**src/rtl/multicycle_control.sv**
```systemverilog
// Moore control FSM for a shared-memory multi-cycle MIPS datapath.
// Steps fetch/decode/execute/memory/writeback, stalls on mem_ready, flags bad opcodes and memory timeouts.
module multicycle_control #(
  parameter int unsigned MAX_WAIT = 8
) (
  input  logic       clk,
  input  logic       reset,
  input  logic [5:0] op,
  input  logic       zero,
  input  logic       mem_ready,
  output logic       pc_en,
  output logic       iord,
  output logic       mem_read,
  output logic       mem_write,
  output logic       ir_write,
  output logic       reg_dst,
  output logic       memto_reg,
  output logic       reg_write,
  output logic       alu_src_a,
  output logic [1:0] alu_src_b,
  output logic [1:0] alu_op,
  output logic [1:0] pc_src,
  output logic [3:0] state,
  output logic       illegal_op,
  output logic       mem_timeout
);
  localparam int unsigned CW = 8;

  localparam logic [5:0] OP_R    = 6'b000000;
  localparam logic [5:0] OP_LW   = 6'b100011;
  localparam logic [5:0] OP_SW   = 6'b101011;
  localparam logic [5:0] OP_BEQ  = 6'b000100;
  localparam logic [5:0] OP_BNE  = 6'b000101;
  localparam logic [5:0] OP_ADDI = 6'b001000;
  localparam logic [5:0] OP_J    = 6'b000010;

  typedef enum logic [3:0] {
    FETCH  = 4'd0,  DECODE = 4'd1,  MEMADR = 4'd2,  MEMRD  = 4'd3,
    MEMWB  = 4'd4,  MEMWR  = 4'd5,  EXEC   = 4'd6,  ALUWB  = 4'd7,
    BRANCH = 4'd8,  ADDIEX = 4'd9,  ADDIWB = 4'd10, JUMP   = 4'd11
  } state_t;

  state_t        st, nxt;
  logic [CW-1:0] wait_cnt;
  logic          waiting, limit, bad_op;

  // A memory state without mem_ready this cycle; limit is the last allowed wait cycle.
  always_comb begin
    waiting = ((st == FETCH) || (st == MEMRD) || (st == MEMWR)) && !mem_ready;
    limit   = waiting && (wait_cnt == CW'(MAX_WAIT - 1));
  end

  always_comb begin
    nxt    = st;
    bad_op = 1'b0;
    case (st)
      FETCH:  if (mem_ready) nxt = DECODE;
      DECODE: begin
        case (op)
          OP_R:          nxt = EXEC;
          OP_LW, OP_SW:  nxt = MEMADR;
          OP_BEQ, OP_BNE: nxt = BRANCH;
          OP_ADDI:       nxt = ADDIEX;
          OP_J:          nxt = JUMP;
          default: begin
            nxt    = FETCH;
            bad_op = 1'b1;
          end
        endcase
      end
      MEMADR: nxt = (op == OP_LW) ? MEMRD : MEMWR;
      MEMRD: begin
        if (mem_ready)  nxt = MEMWB;
        else if (limit) nxt = FETCH;
      end
      MEMWR:  if (mem_ready || limit) nxt = FETCH;
      EXEC:   nxt = ALUWB;
      ADDIEX: nxt = ADDIWB;
      default: nxt = FETCH;
    endcase
  end

  always_ff @(posedge clk or posedge reset) begin
    if (reset) begin
      st          <= FETCH;
      wait_cnt    <= '0;
      illegal_op  <= 1'b0;
      mem_timeout <= 1'b0;
    end else begin
      st          <= nxt;
      wait_cnt    <= (waiting && !limit) ? wait_cnt + CW'(1) : '0;
      illegal_op  <= illegal_op | bad_op;
      mem_timeout <= mem_timeout | limit;
    end
  end

  // Moore decode; FETCH load enables also follow mem_ready and are held off while reset is asserted.
  always_comb begin
    pc_en     = 1'b0;
    iord      = 1'b0;
    mem_read  = 1'b0;
    mem_write = 1'b0;
    ir_write  = 1'b0;
    reg_dst   = 1'b0;
    memto_reg = 1'b0;
    reg_write = 1'b0;
    alu_src_a = 1'b0;
    alu_src_b = 2'b00;
    alu_op    = 2'b00;
    pc_src    = 2'b00;
    case (st)
      FETCH: begin
        mem_read  = 1'b1;
        alu_src_b = 2'b01;
        ir_write  = mem_ready && !reset;
        pc_en     = mem_ready && !reset;
      end
      DECODE: alu_src_b = 2'b11;
      MEMADR, ADDIEX: begin
        alu_src_a = 1'b1;
        alu_src_b = 2'b10;
      end
      MEMRD: begin
        mem_read = 1'b1;
        iord     = 1'b1;
      end
      MEMWB: begin
        reg_write = 1'b1;
        memto_reg = 1'b1;
      end
      MEMWR: begin
        mem_write = 1'b1;
        iord      = 1'b1;
      end
      EXEC: begin
        alu_src_a = 1'b1;
        alu_op    = 2'b10;
      end
      ALUWB: begin
        reg_write = 1'b1;
        reg_dst   = 1'b1;
      end
      BRANCH: begin
        alu_src_a = 1'b1;
        alu_op    = 2'b01;
        pc_src    = 2'b01;
        pc_en     = (op == OP_BNE) ? !zero : zero;
      end
      ADDIWB: reg_write = 1'b1;
      JUMP: begin
        pc_src = 2'b10;
        pc_en  = 1'b1;
      end
      default: ;
    endcase
  end

  assign state = st;

endmodule

```
**config.mk**
```make
export PLATFORM = asap7
export DESIGN_NAME = multicycle_control
export DESIGN_NICKNAME = d
export VERILOG_FILES = /design/src/rtl/multicycle_control.sv
export SDC_FILE = /design/constraint.sdc
export NUM_CORES = 1
export LEC_CHECK = 0
export BUFFER_PORTS_ARGS = -buffer_cell BUFx2_ASAP7_75t_R
export CORE_ASPECT_RATIO = 0.5
export CORE_MARGIN = 3
export CORE_UTILIZATION = 42
export CORNER = BC
export CTS_BUF_LIST = BUFx8_ASAP7_75t_R
export CTS_CLUSTER_SIZE = 28
export DETAILED_ROUTE_END_ITERATION = 16
export PLACE_DENSITY = 0.68
export SYNTH_ARGS = -nofsm -noshare
export SYNTH_HDL_FRONTEND = slang
export SYNTH_SLANG_ARGS = --single-unit
```
**constraint.sdc**
```tcl
# times in ps, capacitances in fF
create_clock -name clk -period 520 [get_ports clk]
set_input_delay 52 -clock clk [delete_from_list [all_inputs] [get_ports clk]]
set_output_delay 52 -clock clk [all_outputs]
set_load 5 [all_outputs]
```
**asap7_excerpts/config.mk**
```make
# Some lines of asap7/config.mk
# The design's config.mk overrides what is set with ?=.
export DONT_USE_CELLS          = *x1p*_ASAP7* *xp*_ASAP7*
export DONT_USE_CELLS          += SDF* ICG*
export IO_PLACER_H             ?= M4
export IO_PLACER_V             ?= M5
export PLACE_DENSITY ?= 0.60
export MIN_ROUTING_LAYER       ?= M2
export MIN_CLK_ROUTING_LAYER   ?= M4
export MAX_ROUTING_LAYER       ?= M7
```
**asap7_excerpts/tech.lef**
```lef
# Some lines of asap7/lef/asap7_tech_1x_201209.lef
LAYER M1
  TYPE ROUTING ;
  DIRECTION VERTICAL ;
  PITCH 0.036 ;
  WIDTH 0.018 ;
END M1
LAYER M2
  TYPE ROUTING ;
  DIRECTION HORIZONTAL ;
  WIDTH 0.018 ;
  PITCH 0.045 0.036 ;
END M2
LAYER M3
  TYPE ROUTING ;
  DIRECTION VERTICAL ;
  PITCH 0.036 ;
  WIDTH 0.018 ;
END M3
LAYER M4
  TYPE ROUTING ;
  DIRECTION HORIZONTAL ;
  PITCH 0.048 ;
  WIDTH 0.024 ;
END M4
LAYER M5
  TYPE ROUTING ;
  DIRECTION VERTICAL ;
  PITCH 0.048 ;
  WIDTH 0.024 ;
END M5
LAYER M6
  TYPE ROUTING ;
  DIRECTION HORIZONTAL ;
  PITCH 0.064 ;
  WIDTH 0.032 ;
END M6
LAYER M7
  TYPE ROUTING ;
  DIRECTION VERTICAL ;
  PITCH 0.064 ;
  WIDTH 0.032 ;
  TYPE ROUTING ;
  DIRECTION VERTICAL ;
END M7
# Some lines of asap7/lef/asap7sc7p5t_28_R_1x_220121a.lef
SITE asap7sc7p5t
  CLASS CORE ;
  SIZE 0.054 BY 0.270 ;
END asap7sc7p5t
```
**asap7_excerpts/setRC.tcl**
```tcl
# Some lines of asap7/setRC.tcl
# kohm/um and fF/um, for estimates until the routed wires are extracted.
set_layer_rc -layer M2 -resistance 4.62311E-02 -capacitance 1.84542E-01
set_layer_rc -layer M3 -resistance 3.63251E-02 -capacitance 1.53955E-01
set_layer_rc -layer M4 -resistance 2.03083E-02 -capacitance 1.89434E-01
set_layer_rc -layer M5 -resistance 1.93005E-02 -capacitance 1.71593E-01
set_layer_rc -layer M6 -resistance 1.18619E-02 -capacitance 1.76146E-01
set_layer_rc -layer M7 -resistance 1.25311E-02 -capacitance 1.47030E-01
set_wire_rc -signal -resistance 3.23151E-02 -capacitance 1.73323E-01
set_wire_rc -clock -resistance 5.13971E-02 -capacitance 1.44549E-01
```
**asap7_excerpts/cells.lib**
```liberty
/* An excerpt, not the whole library; the values are those that the flow read. It holds, for a
   selection of cell families, the type with the most total area after synthesis (run 1). It also
   covers part of the worst setup path after synthesis (run 1). Some of that path's arcs have their
   delay table, with only the index points near the path's slews and loads. Where several tables fit
   an arc's edges, the slowest sets its delay; tables that set no delay on this path are left out.
   Further tables are examples, with their first few index points only. All files have the units and
   conditions of the first. Everything else is left out. */
/* asap7/lib/NLDM/asap7sc7p5t_AO_RVT_FF_nldm_211120.lib.gz */
library (asap7sc7p5t_AO_RVT_FF_nldm_211120) {
  delay_model : table_lookup;
  capacitive_load_unit (1,ff);
  leakage_power_unit : "1pW";
  time_unit : "1ps";
  voltage_unit : "1V";
  nom_temperature : 0;
  nom_voltage : 0.77;
  operating_conditions (PVT_0P77V_0C) {
    process : 1;
    temperature : 0;
    voltage : 0.77;
  }
  lu_table_template (delay_template_7x7_x1) {
    variable_1 : input_net_transition;
    variable_2 : total_output_net_capacitance;
  }
  cell (AO21x1_ASAP7_75t_R) {
    area : 0.08748;
    leakage_power () {
      value : 82.0151;
    }
    pin (Y) {
      direction : output;
      function : "(A1 * A2) + (B)";
    }
    pin (A1) {
      direction : input;
      capacitance : 0.620008;
    }
    pin (A2) {
      direction : input;
      capacitance : 0.634173;
    }
    pin (B) {
      direction : input;
      capacitance : 0.634463;
    }
  }
  cell (AO221x1_ASAP7_75t_R) {
    area : 0.1458;
    pin (Y) {
      direction : output;
      function : "(A1 * A2) + (B1 * B2) + (C)";
      timing () {
        related_pin : "C";
        timing_sense : positive_unate;
        timing_type : combinational;
        when : "(A1 * !A2 * !B1 * !B2)";
        cell_rise (delay_template_7x7_x1) {
          index_1 ("10, 20, 40");
          index_2 ("2.88, 5.76");
          values ( \
            "21.3707, 29.0675", \
            "24.1616, 31.8582", \
            "28.2528, 36.0039" \
          );
        }
      }
    }
    pin (A1) {
      direction : input;
      capacitance : 0.524398;
    }
    pin (A2) {
      direction : input;
      capacitance : 0.490212;
    }
    pin (B1) {
      direction : input;
      capacitance : 0.570435;
    }
    pin (B2) {
      direction : input;
      capacitance : 0.537586;
    }
    pin (C) {
      direction : input;
      capacitance : 0.534412;
    }
  }
}
/* asap7/lib/NLDM/asap7sc7p5t_INVBUF_RVT_FF_nldm_220122.lib.gz */
library (asap7sc7p5t_INVBUF_RVT_FF_nldm_211120) {
  lu_table_template (delay_template_7x7_x1) {
    variable_1 : input_net_transition;
    variable_2 : total_output_net_capacitance;
  }
  cell (BUFx2_ASAP7_75t_R) {
    area : 0.0729;
    pin (Y) {
      direction : output;
      function : "A";
      timing () {
        related_pin : "A";
        timing_sense : positive_unate;
        timing_type : combinational;
        cell_rise (delay_template_7x7_x1) {
          index_1 ("5, 10");
          index_2 ("2.88, 5.76, 11.52");
          values ( \
            "15.1458, 19.2469, 27.0069", \
            "16.6819, 20.7855, 28.5441" \
          );
        }
      }
    }
    pin (A) {
      direction : input;
      capacitance : 0.577042;
    }
  }
}
/* asap7/lib/NLDM/asap7sc7p5t_SIMPLE_RVT_FF_nldm_211120.lib.gz */
library (asap7sc7p5t_SIMPLE_RVT_FF_nldm_250407) {
  lu_table_template (delay_template_7x7) {
    variable_1 : input_net_transition;
    variable_2 : total_output_net_capacitance;
  }
  power_lut_template (power_template_7x7) {
    variable_1 : input_transition_time;
    variable_2 : total_output_net_capacitance;
  }
  cell (AND3x1_ASAP7_75t_R) {
    area : 0.08748;
    cell_leakage_power : 64.4823;
    leakage_power () {
      value : 64.4823;
    }
    pin (Y) {
      direction : output;
      function : "(A * B * C)";
      timing () {
        related_pin : "B";
        timing_sense : positive_unate;
        timing_type : combinational;
        cell_rise (delay_template_7x7) {
          index_1 ("20, 40, 80");
          index_2 ("0.72, 1.44, 2.88");
          values ( \
            "19.5793, 22.1907, 26.653", \
            "22.2795, 24.9614, 29.5257", \
            "26.2325, 28.9676, 33.5729" \
          );
        }
      }
      internal_power () {
        related_pin : "C";
        rise_power (power_template_7x7) {
          index_1 ("5, 10, 20");
          index_2 ("0.72, 1.44");
          values ( \
            "0.362125, 0.371959", \
            "0.351447, 0.361175", \
            "0.34154, 0.347904" \
          );
        }
      }
    }
    pin (A) {
      direction : input;
      capacitance : 0.653322;
    }
    pin (B) {
      direction : input;
      capacitance : 0.612447;
    }
    pin (C) {
      direction : input;
      capacitance : 0.645417;
    }
  }
  cell (AND4x1_ASAP7_75t_R) {
    area : 0.10206;
    pin (Y) {
      direction : output;
      function : "(A * B * C * D)";
      timing () {
        related_pin : "D";
        timing_sense : positive_unate;
        timing_type : combinational;
        cell_rise (delay_template_7x7) {
          index_1 ("20, 40");
          index_2 ("2.88, 5.76");
          values ( \
            "30.894, 39.2961", \
            "32.4811, 40.9674" \
          );
        }
      }
    }
    pin (A) {
      direction : input;
      capacitance : 0.65759;
    }
    pin (B) {
      direction : input;
      capacitance : 0.613859;
    }
    pin (C) {
      direction : input;
      capacitance : 0.612111;
    }
    pin (D) {
      direction : input;
      capacitance : 0.630056;
    }
  }
}
/* asap7/lib/NLDM/asap7sc7p5t_SEQ_RVT_FF_nldm_220123.lib */
library (asap7sc7p5t_SEQ_RVT_FF_nldm_220123) {
  lu_table_template (delay_template_7x7) {
    variable_1 : input_net_transition;
    variable_2 : total_output_net_capacitance;
  }
  power_lut_template (passive_power_template_7x1) {
    variable_1 : input_transition_time;
  }
  cell (DFFASRHQNx1_ASAP7_75t_R) {
    area : 0.37908;
    leakage_power () {
      value : 190.671;
    }
    pin (QN) {
      direction : output;
      function : "IQN";
      timing () {
        related_pin : "CLK";
        timing_sense : non_unate;
        timing_type : rising_edge;
        cell_rise (delay_template_7x7) {
          index_1 ("5, 10");
          index_2 ("1.44, 2.88, 5.76");
          values ( \
            "40.4758, 46.3054, 55.9834", \
            "42.001, 47.8334, 57.5094" \
          );
        }
      }
    }
    pin (CLK) {
      direction : input;
      capacitance : 0.503152;
      internal_power () {
        when : "(!D * !RESETN * !SETN * !QN)";
        rise_power (passive_power_template_7x1) {
          index_1 ("5, 10");
          values ( \
            "0.3345, 0.32966" \
          );
        }
      }
    }
    pin (D) {
      direction : input;
      capacitance : 0.623429;
    }
    pin (RESETN) {
      direction : input;
      capacitance : 0.802909;
    }
    pin (SETN) {
      direction : input;
      capacitance : 1.16446;
    }
    ff (IQN,IQNN) {
      clear : "!SETN";
      clocked_on : "CLK";
      next_state : "!D";
      preset : "!RESETN";
    }
  }
}
```
Word level (Yosys, flattened, before mapping)
Index checks and enable logic that the tools add are counted.
{ "totals": {"register_bits": 14, "input_bits": 10, "out_inout_bits": 21, "wordCells": 73} }
{ "classes": {"addsub": 1, "eq_ne": 21, "n_mux": 23, "bitwise": 2, "reduce_logical": 22} }
{ "ops": {"columns": ["op", "count"], "rows": [
  ["4-bit one-hot mux with 7 select lines", 1],
  ["4-bit one-hot mux with 5 select lines", 1],
  ["4-bit by 3-bit == test with 1-bit output, second input constant", 4],
  ["4-bit == test, second input constant", 4],
  ["4-bit two-way mux", 4],
  ["6-bit by 3-bit == test with 1-bit output, second input constant", 2],
  ["6-bit == test, second input constant", 2],
  ["1-bit two-way mux", 11],
  ["2-bit OR reduction", 5],
  ["8-bit by 1-bit adder with 8-bit output, second input constant", 1],
  ["4-bit by 2-bit == test with 1-bit output, second input constant", 2],
  ["8-bit by 3-bit == test with 1-bit output, second input constant", 1],
  ["8-bit two-way mux", 1],
  ["2-bit one-hot mux with 2 select lines", 2],
  ["7-bit OR reduction", 1],
  ["6-bit by 2-bit == test with 1-bit output, second input constant", 1],
  ["6-bit by 4-bit == test with 1-bit output, second input constant", 1],
  ["6-bit logical NOT", 1],
  ["2-bit one-hot mux with 3 select lines", 1],
  ["4-bit by 1-bit == test with 1-bit output, second input constant", 1],
  ["1-bit logical AND", 4],
  ["1-bit logical NOT", 4],
  ["4-bit logical NOT", 1],
  ["4-bit OR reduction", 1],
  ["9 further kinds", 12]
]} }

Longest topological paths before layout
Gate-level depths: netlist (run 1).
{ "logic_depth": {"depth_word": 8, "ltp_mapped": 6, "mapped_depth_nobuf": 5} }

Worst setup path before layout (run 1)
OpenSTA, ideal clock, no wires.
{ "synth_timing": {"path_type": "register to output", "from": "reg st[2] (netlist: state[2])", "to": "out pc_en", "arrival_ps": 165.4, "t_required_ps": 468.0, "path_slack_ps": 302.6, "stages_incl_launch_ff": 5, "n_path_buf": 1, "cell_sequence": "DFFASRHQNx1 > AND3x1 > BUFx2 > AND4x1 > AO221x1"} }
{ "synth_via": {"elab_chain_cells": 2, "elab_cells_between_ends": 4, "cone_classes": "eq/ne: 2; mux: 1; reduce/logical: 1"} }
{ "synth_rtl": {"columns": ["element", "line_no", "text"], "rows": [
  ["start: declaration", "43", "state_t st, nxt;"],
  ["start signal: assignment", "90", "st <= nxt;"],
  ["4-bit == test or 4-bit logical NOT (tied branches)", "111", "case (st)"],
  ["1-bit one-hot mux with 3 select lines (*)", "111", null],
  ["end: declaration", "11", "output logic pc_en,"]
]} }
Every way passes the cells marked *; elsewhere a longest branch is shown, timed or not.

Worst setup path after layout (run 1)
Same ends and word-level chain as after synthesis.

Use of the excerpt's cells after synthesis (run 1)
{ "synth_cells_by_type": {"columns": ["cell_type", "count", "total_area_um2"], "rows": [
  ["DFFASRHQNx1", 14, 5.307],
  ["AND3x1", 16, 1.400],
  ["AO21x1", 9, 0.787],
  ["AO221x1", 2, 0.292],
  ["BUFx2", 4, 0.292],
  ["AND4x1", 2, 0.204],
  ["other types (26)", 76, 7.480],
  ["total", 123, 15.761]
]} }

Worst setup path after synthesis (run 1), arc by arc
OpenSTA, ideal clock, no wires.
{ "synth_launch": {"path_type": "register to output", "launch_clk_at_ps": 0.0} }
{ "synth_arcs": {"columns": ["cell_type", "pins", "edge_in_out", "in_slew_ps", "fanout", "load_fF", "cell_delay_ps"], "rows": [
  ["DFFASRHQNx1", "CLK->QN", "rise->rise", 0.0, 4, 4.10, 48.9],
  ["AND3x1", "B->Y", "rise->rise", 34.4, 1, 0.58, 21.0],
  ["BUFx2", "A->Y", "rise->rise", 8.8, 5, 7.46, 22.7],
  ["AND4x1", "D->Y", "rise->rise", 25.0, 2, 5.53, 39.0],
  ["AO221x1", "C->Y", "rise->rise", 38.9, 1, 5.00, 33.7]
]} }
{ "synth_path_end": {"arrival_ps": 165.4, "t_required_ps": 468.0, "path_slack_ps": 302.6} }

==> results.md, run 1 <==
- Gpl congestion: ~0.53
- CP max stage delay: 72 ps
- Worst Path Arrival: 208 ps
- Maxcap violations: 0
- WP data required: about 470 ps
- Clk buf depth: 2
- Clk_skew: between 0.9 and 1 ps
- Count leader, synth: AND3x1
- # hold bufs at CTS: 0
- Warnings, synthesis: 1
- CTS Buf Count: 3
- Peak supply drop: roughly 2.9 mV
- Die Height: 10.3 um
- Setup violators final: 0
- Clock-pin transition on the worst setup and hold timing paths: 9 ps
- Ys async rst share: 1.00
- Share of layout cells above drive strength 1: 0.393
- Post-CTS Setup Bufs: 0
- Row cnt: 15
- Max Slew Vio Count: 0
- Worst path cell trace: AND3x1, AND4x1, AO221x1, BUFx2
- CP max-delay cell: DFFASRHQNx1
- Routed WL: between 300 and 400 um
- Post-synthesis cell type count: 32
- Worst-margin pin slew: 93.4 ps
- Buf/Inv on CP: 1
- Post-layout min period: 260 ps
- CTS tree: done
- Clock latency on the worst-skew pair: 33 ps
- Synth Flop Type: DFFASRHQNx1
- Final ANT Viol Nets: 0
- DIE AREA: 151 um2
- Final period utilization: 0.501
- Post-synthesis sequential area ratio: 0.337
- Design area: 19.4 um2
- GRT Overall Usage: 0.0304
- Cell area after synthesis: 15.8 um2
- Largest net degree at the start of global routing: 16
- Top cells by count, synth: AND3x1, DFFASRHQNx1, INVx1
- Fmax: ~3800 MHz
- Max H-tree Level: 1
- Synth Area per Inst: ~0.13 um2
- Starting Density: 0.453
- Sink Count: 14
- Slew headroom: 0.708
- Area delta synth->final: 22.8%
- Mapped Cells: 123
- I/O pin cnt: 31
- First-pass GRT wire length: 591 um
- DRC: 0
- Fill count: 211
- Run status: finished clean
- R2r worst-path depth: 5
- DR vias/cell: 6.74
- Top cells by area, synth: DFFASRHQNx1, AND3x1, AND2x2
- PortBufs: 30
- Crit end category: primary output
- Die X-Extent: around 15 um
- Setup CP Type: reg -> out
- DRT Pass-1 Iters: 3
- GRT overflow: 0
- Nets: 175
- Core area: ~35 um2
- Post-DP Area: 18.8 um2
- Crit path launch type: flop
- Cell Pwr Density: 12,900 mW/mm2
- Top cell type's share of synthesized area: 0.337
- RSZ-0062 raised after global routing: false
- Setup TNS: 0 ps
- Final-report hold violation count: 0
- CP Depth: 4
- Clk root buf: BUFx8
- Cell family with most CP delay: flip-flops
- Yosys reg bits: 14
- Via count: between 1,000 and 1,500
- Place WS: 282 ps
- Worst Slack Setup Final: ~260 ps
- Drt first-iter violations: a little over 50
- Wire per inst: about 2.0 um
- Crit Path Max Fanout: 13
- Total Power: between 200 and 300 uW
- Placed wire-length estimate: 302 um
- # diodes: 0
- Vias in the first global route: 1,192
- Pleak: 0.0106 uW
- Post-synth top area cell: DFFASRHQNx1
- Post-CTS sizing: 0
- Hold crit path type: in -> async
==> metal layers <==
metal	part of all wire	wire length [um]	track usage
M2	0.33	124	0.0577
M3	0.43	164	0.0505
M7	0	0	0
M6	0	0	0
M4	0.15	59	0.0244
M5	0.087	33	0.0189
==> metrics by stage <==
| step | hold WS [ps] | instances | utilization |
|---|---|---|---|
| after CTS | 39.7 | 193 | 0.557 |
| final | 38.8 | 193 | 0.557 |
| after floorplan | 48.6 | 136 | - |
| after global placement | 45.9 | 190 | 0.542 |
| after detailed placement | 46.0 | 190 | 0.542 |
| after global routing | 41.2 | 193 | 0.557 |
==> worst paths after layout <==
check,end,startpoint,slack [ps]
worst max-delay path,pc_en,state[2],260
worst min-delay path,wait_cnt[1],reset,39
worst max register to register,state[1],state[0],323
worst min register to register,mem_timeout,mem_timeout,46
max in group asynchronous,state[1],reset,464
min in group clk,mem_timeout,mem_timeout,46
==> state kept, by name, indices dropped and copies added, names as in the netlist <==
signal and cells:
illegal_op 1, mem_timeout 1, state 4, wait_cnt 8
==> where the power goes <==
part / total (uW) / switching (uW) / internal [uW]
sequential: 57.0 / 19.3 / 37.7
combinational: 154 / 87.0 / 67.2
clock: 39.4 / 13.3 / 26.1
==> cell usage in the layout (no fill, tap or decap), drive strengths merged, types with 2 or more instances in the layout <==
cell type,count
AND2,9
OR3,10
OR4,3
AND3,17
TIEHI,14
XOR2,3
AND4,3
AO221,2
XNOR2,2
OR2,3
OR5,3
OA211,2
AOI21,4
NOR2,3
INV,15
AO21,9
NAND2,6
BUF,33
OAI21,3
DFFASRHQN,14
==> layout make-up <==
type | count | area, um2 | area share
multi-input combinational | 87 | 9.14 | 0.472
sequential | 14 | 5.31 | 0.274
timing repair buffer | 30 | 2.19 | 0.113
tap | 30 | 0.875 | 0.0452
inverter | 15 | 0.714 | 0.0369
tie | 14 | 0.612 | 0.0316
clock buffer | 3 | 0.525 | 0.0271
==> cells by family after synthesis <==
group                     synth area share
other                              0.00278
and+or+nand+nor                      0.355
xor gates and xnor gates            0.0509
DFF                                  0.337
AOI/OAI and AO/OA                    0.174
buffers and inverters               0.0805
Power figures use the tool's default switching activity.
==> run 2: changes to the inputs <==
==> constraint.sdc (replaced) <==
# times in ps, capacitances in fF
create_clock -name clk -period 250 [get_ports clk]
set_input_delay 25 -clock clk [delete_from_list [all_inputs] [get_ports clk]]
set_output_delay 25 -clock clk [all_outputs]
set_load 5 [all_outputs]
==> run 2 against run 1 <==
Against the previous run:
- clock skew about the same
- utilization up 0.75 points
- global-route usage about the same
- via count up 0.23%
- register-to-register slack worse by 270 ps
- sequential power up 110%
- critical path depth unchanged
- total power up 120%
- setup slack worse by 240 ps
- final area up 1.4%
- critical endpoint unchanged
- largest power group unchanged
- die area unchanged
==> results.md, run 2 (synthesis gave the netlist of run 1 again) <==
- Largest net degree at the start of global routing: 15 (was 16)
- CP Capture Point: pc_en (unchanged)
- Net Sw Power: 250 uW (was 120 uW)
- Max H-tree Level: 1 (unchanged)
- Crit Path Max Fanout: 13 (unchanged)
- Via count: 1,303 (was 1,300)
- Wl on M2: 118 um (was 124 um)
- CTS Buf Count: 3 (unchanged)
- PortBufs: 30 (unchanged)
- Sw frac: 0.463 (was 0.477)
- Gpl congestion: 0.522 (was 0.528)
- FF-to-FF End: state[2] (was state[1])
- Clk root buf: BUFx8 (unchanged)
- Final period utilization: 0.927
- Pleak: 0.0108 uW (was 0.0106 uW)
- Worst Slack Setup Final: 18.3 ps (was 260 ps)
- Biggest register: wait_cnt (unchanged)
- CTS tree: done (unchanged)
- I/O pin cnt: 31 (unchanged)
- Post-CTS Setup Bufs: 0 (unchanged)
- Clk buf depth: 2 (unchanged)
- Post-layout min period: 232 ps
- Crit path launch type: flop (unchanged)
- Worst Path Arrival: 207 ps (was 208 ps)
- Die X-Extent: 14.7 um (unchanged)
- Peak supply drop: 5.39 mV (was 2.88 mV)
- Max Slew Vio Count: 0 (unchanged)
- Drt first-iter violations: 26 (was 51)
- CP max stage delay: 71 ps (was 72 ps)
- Most common cell after layout, fill and taps aside: BUFx2 (unchanged)
- GRT overflow: 0 (unchanged)
- Slew headroom: 0.750 (was 0.708)
- M3 routed WL: 173 um (was 164 um)
- Reg2reg setup slack: 55 ps (was 323 ps)
- Maxcap violations: 0 (unchanged)
- Max FFs per register: 8 (unchanged)
- DIE AREA: 151 um2 (unchanged)
- Hold crit path type: in -> async (unchanged)
- RSZ-0062 raised after global routing: false (unchanged)
- Place WS: 53.8 ps (was 282 ps)
- DRT Pass-1 Iters: 3 (unchanged)
- CP startpoint: state[2] (unchanged)
- R2r worst-path depth: 5 (unchanged)
- Crit end category: primary output (unchanged)
- M4 WL: 61 um (was 59 um)
- DR vias/cell: 6.68 (was 6.74)
- Post-CTS sizing: 0 (unchanged)
- Row cnt: 15 (unchanged)
- Final ANT Viol Nets: 0 (unchanged)
- DRC: 0 (unchanged)
- Comb pwr share: 0.593 (was 0.615)
- First-pass GRT wire length: 582 um (was 591 um)
- Setup CP Type: reg -> out (unchanged)
- Clk_skew: 0.959 ps (was 0.971 ps)
- Clock latency on the worst-skew pair: 33 ps (about the same)
- Most frequent cells in the layout: BUFx2, AND3x1, DFFASRHQNx1, TIEHIx1, INVx1 (unchanged)
- Setup violators final: 0 (unchanged)
- Share of layout cells above drive strength 1: 0.400 (was 0.393)
- R2R Path Start: state[2] (was state[0])
- Clock-pin transition on the worst setup and hold timing paths: 10 ps (was 9 ps)
- Finished Core Util: 0.564 (was 0.557)
- Seq pwr share: 0.218 (was 0.227)
- Run status: finished clean (unchanged)
- Worst path cell trace: AND3x1, AND4x1, AO221x1, BUFx2 (unchanged)
- Core area: 34.8 um2 (unchanged)
- CP max-delay cell: DFFASRHQNx1 (unchanged)
- Clk pwr share: 0.189 (was 0.157)
- Setup TNS: 0 ps (unchanged)
- Die Height: 10.3 um (unchanged)
- Starting Density: 0.453 (unchanged)
- WP data required: 225 ps (was 468 ps)
- Nets: 176 (was 175)
- Routed WL: 385 um (was 381 um)
- # hold bufs at CTS: 0 (unchanged)
- Placed wire-length estimate: 305 um (was 302 um)
- Cell Pwr Density: 27,600 mW/mm2 (was 12,900 mW/mm2)
- # diodes: 0 (unchanged)
- Sink Count: 14 (unchanged)
- Area delta synth->final: 24.5% (was 22.8%)
- Vias in the first global route: 1,188 (was 1,192)
- Final-report hold violation count: 0 (unchanged)
- GRT Overall Usage: 0.0300 (was 0.0304)
- P_int: 291 uW (was 131 uW)
- Worst-margin pin slew: 79.9 ps (was 93.4 ps)
- Wire per inst: 1.97 um (about the same)
- Fmax: around 4300 MHz
## run 2: final cells by class
type                       instances  area (um2)
tap                               30       0.875
fill                             196        15.1
inverter                          15       0.714
tie                               14       0.612
clock buffer                       4       0.700
sequential                        14        5.31
timing repair buffer              31        2.27
multi-input combinational         87        9.14
## run 2: power by group through the flow
stage / Clock [uW] / Combinational (uW) / Sequential [uW]
after floorplan: 0 / 293 / 94.3
after global placement: 0 / 324 / 118
after detailed placement: 0 / 324 / 119
after CTS: 102 / 325 / 118
after global routing: 105 / 336 / 120
final: 102 / 321 / 118
## run 2: routing by layer
| metal | GRT usage | part of all wire | up-vias |
|---|---|---|---|
| M6 | 0 | 0 | 0 |
| M4 | 0.0241 | 0.16 | 22 |
| M2 | 0.0539 | 0.31 | 702 |
| M7 | 0 | 0 | - |
| M5 | 0.0176 | 0.081 | 0 |
| M3 | 0.0530 | 0.45 | 80 |
| M1 | - | - | 499 |
## run 2: worst max-delay path, delay by kind of cell, from the launching register on
kind,cells,cell delay [ps]
and+or+nand+nor,2,63
DFF,1,71
buffers and inverters,1,20
AOI/OAI and AO/OA,1,17
## run 2: worst min path at each step
stage,start,to,depth (start not counted)
finish,reset,wait_cnt[3],3
global route,reset,wait_cnt[3],3
CTS,reset,wait_cnt[1],3
detailed placement,illegal_op,illegal_op,2
global placement,illegal_op,illegal_op,2
floorplan,reset,illegal_op,1
## run 2: stage by stage
stage / instance area (um2) / hold slack, ps / power, uW / instances
CTS: 19.6 / 13.1 / 545 / 195
global route: 19.6 / 13.8 / 562 / 195
floorplan: 16.3 / 30.0 / 387 / 136
finish: 19.6 / 13.0 / 541 / 195
detailed placement: 18.9 / 45.9 / 443 / 191
global placement: 18.9 / 45.9 / 442 / 191
==> run 3: changes to the inputs <==
--- a/config.mk
+++ b/config.mk
@@ -6,7 +6,7 @@
 export NUM_CORES = 1
 export LEC_CHECK = 0
 export BUFFER_PORTS_ARGS = -buffer_cell BUFx2_ASAP7_75t_R
-export CORE_ASPECT_RATIO = 0.5
+export CORE_ASPECT_RATIO = 1.25
 export CORE_MARGIN = 3
 export CORE_UTILIZATION = 42
 export CORNER = BC
==> run 3 against run 2 <==
Against the previous run:
- clock power fell by 20%
- hold slack got worse by 4.3 ps
- sequential cell count did not move
- combinational power rose by 2%
- final area rose by 2.2%
- utilization rose by 0.33 points
- register-to-register slack barely moved
- clock skew barely moved
- final cell count rose by 9.2%
- via count barely moved
- wire length rose by 4.2%
==> results.md, run 3 (synthesis gave the netlist of run 1 again) <==
- Multi-input gate area: 9.14 um2 (unchanged)
- Max Slew Vio Count: 0 (unchanged)
- Worst-margin pin slew: 78.4 ps (was 79.9 ps)
- Drt first-iter violations: 42 (was 26)
- Placed wire-length estimate: 330 um (was 305 um)
- Setup CP Type: reg -> out (unchanged)
- M3 routed WL: 175 um (was 173 um)
- Most frequent cells in the layout: BUFx2, AND3x1, DFFASRHQNx1, TIEHIx1, INVx1 (unchanged)
- Die X-Extent: 11.5 um (was 14.7 um)
- WP data required: 225 ps (about the same)
- Area delta synth->final: 27.3% (was 24.5%)
- Core area: 35.3 um2 (was 34.8 um2)
- # hold bufs at CTS: 0 (unchanged)
- Die Height: 12.8 um (was 10.3 um)
- GRT Overall Usage: 0.0327 (was 0.0300)
- Peak supply drop: 9.35 mV (was 5.39 mV)
- Wl on M2: 118 um (unchanged)
- Register area: 5.31 um2 (unchanged)
- Share of layout cells above drive strength 1: 0.400 (unchanged)
- CP max-delay cell: DFFASRHQNx1 (unchanged)
- Post-CTS Setup Bufs: 0 (unchanged)
- Clk_skew: 0.999 ps (was 0.959 ps)
- # diodes: 0 (unchanged)
- Cell Pwr Density: 26,200 mW/mm2 (was 27,600 mW/mm2)
- Hold Slack: 8.61 ps (was 13.0 ps)
- DRT Pass-1 Iters: 2 (was 3)
- Max H-tree Level: 1 (unchanged)
- Post-layout min period: 231 ps (was 232 ps)
- Most common cell after layout, fill and taps aside: BUFx2 (unchanged)
- DIE AREA: 147 um2 (was 151 um2)
- Nets: 177 (was 176)
- Slew headroom: 0.755 (was 0.750)
- Via count: 1,304 (was 1,303)
- Fmax: 4320 MHz (about the same)
- Post-DP Area: 19.5 um2 (was 18.9 um2)
- CTS tree: done (unchanged)
- M4 WL: 85 um (was 61 um)
- Gpl congestion: 0.536 (was 0.522)
- Starting Density: 0.446 (was 0.453)
- Setup violators final: 0 (unchanged)
- DRC: 0 (unchanged)
- Largest net degree at the start of global routing: 16 (was 15)
- Crit Path Max Fanout: 13 (unchanged)
- Biggest register: wait_cnt (unchanged)
- Sink Count: 14 (unchanged)
- Routed WL: 401 um (was 385 um)
- First-pass GRT wire length: 626 um (was 582 um)
- Crit end category: primary output (unchanged)
- Vias in the first global route: 1,214 (was 1,188)
- Post-CTS sizing: 0 (unchanged)
- Hold crit path type: in -> async (unchanged)
- Crit path launch type: flop (unchanged)
- Wire per inst: 1.88 um (was 1.97 um)
- Setup TNS: 0 ps (unchanged)
- Maxcap violations: 0 (unchanged)
- CP max stage delay: 72 ps (was 71 ps)
- Final period utilization: 0.925 (was 0.927)
- RSZ-0062 raised after global routing: false (unchanged)
- Clk buf depth: 2 (unchanged)
- DR vias/cell: 6.12 (was 6.68)
- Clock latency on the worst-skew pair: 32 ps (was 33 ps)
- Pleak: 0.0108 uW (about the same)
- Worst Path Arrival: 206 ps (was 207 ps)
- PortBufs: 30 (unchanged)
- Worst path cell trace: AND3x1, AND4x1, AO221x1, BUFx2 (unchanged)
- Row cnt: 24 (was 15)
- Finished Core Util: 0.568 (was 0.564)
- Fill count: 198 (was 196)
- Final ANT Viol Nets: 0 (unchanged)
- GRT overflow: 0 (unchanged)
- Clock-pin transition on the worst setup and hold timing paths: 9 ps (was 10 ps)
- Clk root buf: BUFx8 (unchanged)
- Design area: 20.1 um2 (was 19.6 um2)
- Max FFs per register: 8 (unchanged)
- Final-report hold violation count: 0 (unchanged)
- I/O pin cnt: 31 (unchanged)
- Run status: finished clean (unchanged)
- CTS Buf Count: 3 (unchanged)
[run 3: changes by cell type in the layout (fill, tap and decap cells not counted)]
cell,change
BUFx3,+1
BUFx8,-1
[run 3: power breakdown]
part / switching (uW) / internal, uW
Sequential: 38.6 / 78.5
Combinational: 186 / 141
Clock: 27.0 / 54.3
[run 3: cell type report]
cell class              instances  share of cell area
clock buffers                   3              0.0262
well taps                      48              0.0698
flip-flops and latches         14               0.265
multi-input cells              87               0.456
inverters                      15              0.0356
tie cells                      14              0.0305
repair buffers                 32               0.118
[run 3: path summary, 6_finish.rpt]
check / from / endpoint / slack (ps) / depth (start not counted)
worst max-delay path: state[2] / pc_en / 19 / 4
min in group clk: mem_ready / state[0] / 33 / 3
worst max register to register: state[0] / state[1] / 55 / 5
max in group asynchronous: reset / wait_cnt[2] / 230 / 3
worst min register to register: mem_timeout / mem_timeout / 46 / 2
worst min-delay path: reset / illegal_op / 9 / 3
[run 3: routing by layer]
layer | part of all wire | track usage
M2 | 0.29 | 0.0553
M3 | 0.44 | 0.0572
M4 | 0.21 | 0.0339
M5 | 0.052 | 0.0160
M6 | 0 | 0
M7 | 0 | 0
[run 3: stage by stage]
stage,power (uW),cells,setup WS (ps)
final,525,213,18.7
after global routing,543,213,13.5
after CTS,527,213,18.7
after detailed placement,445,210,55.1
after global placement,443,210,55.2
after floorplan,387,136,59.6
[run 3: critical path, delay by kind of cell, from the launching register on]
family,cells,cell delay [ps]
simple gates,2,62
flops,1,72
buf+inv,1,20
compound gates,1,16
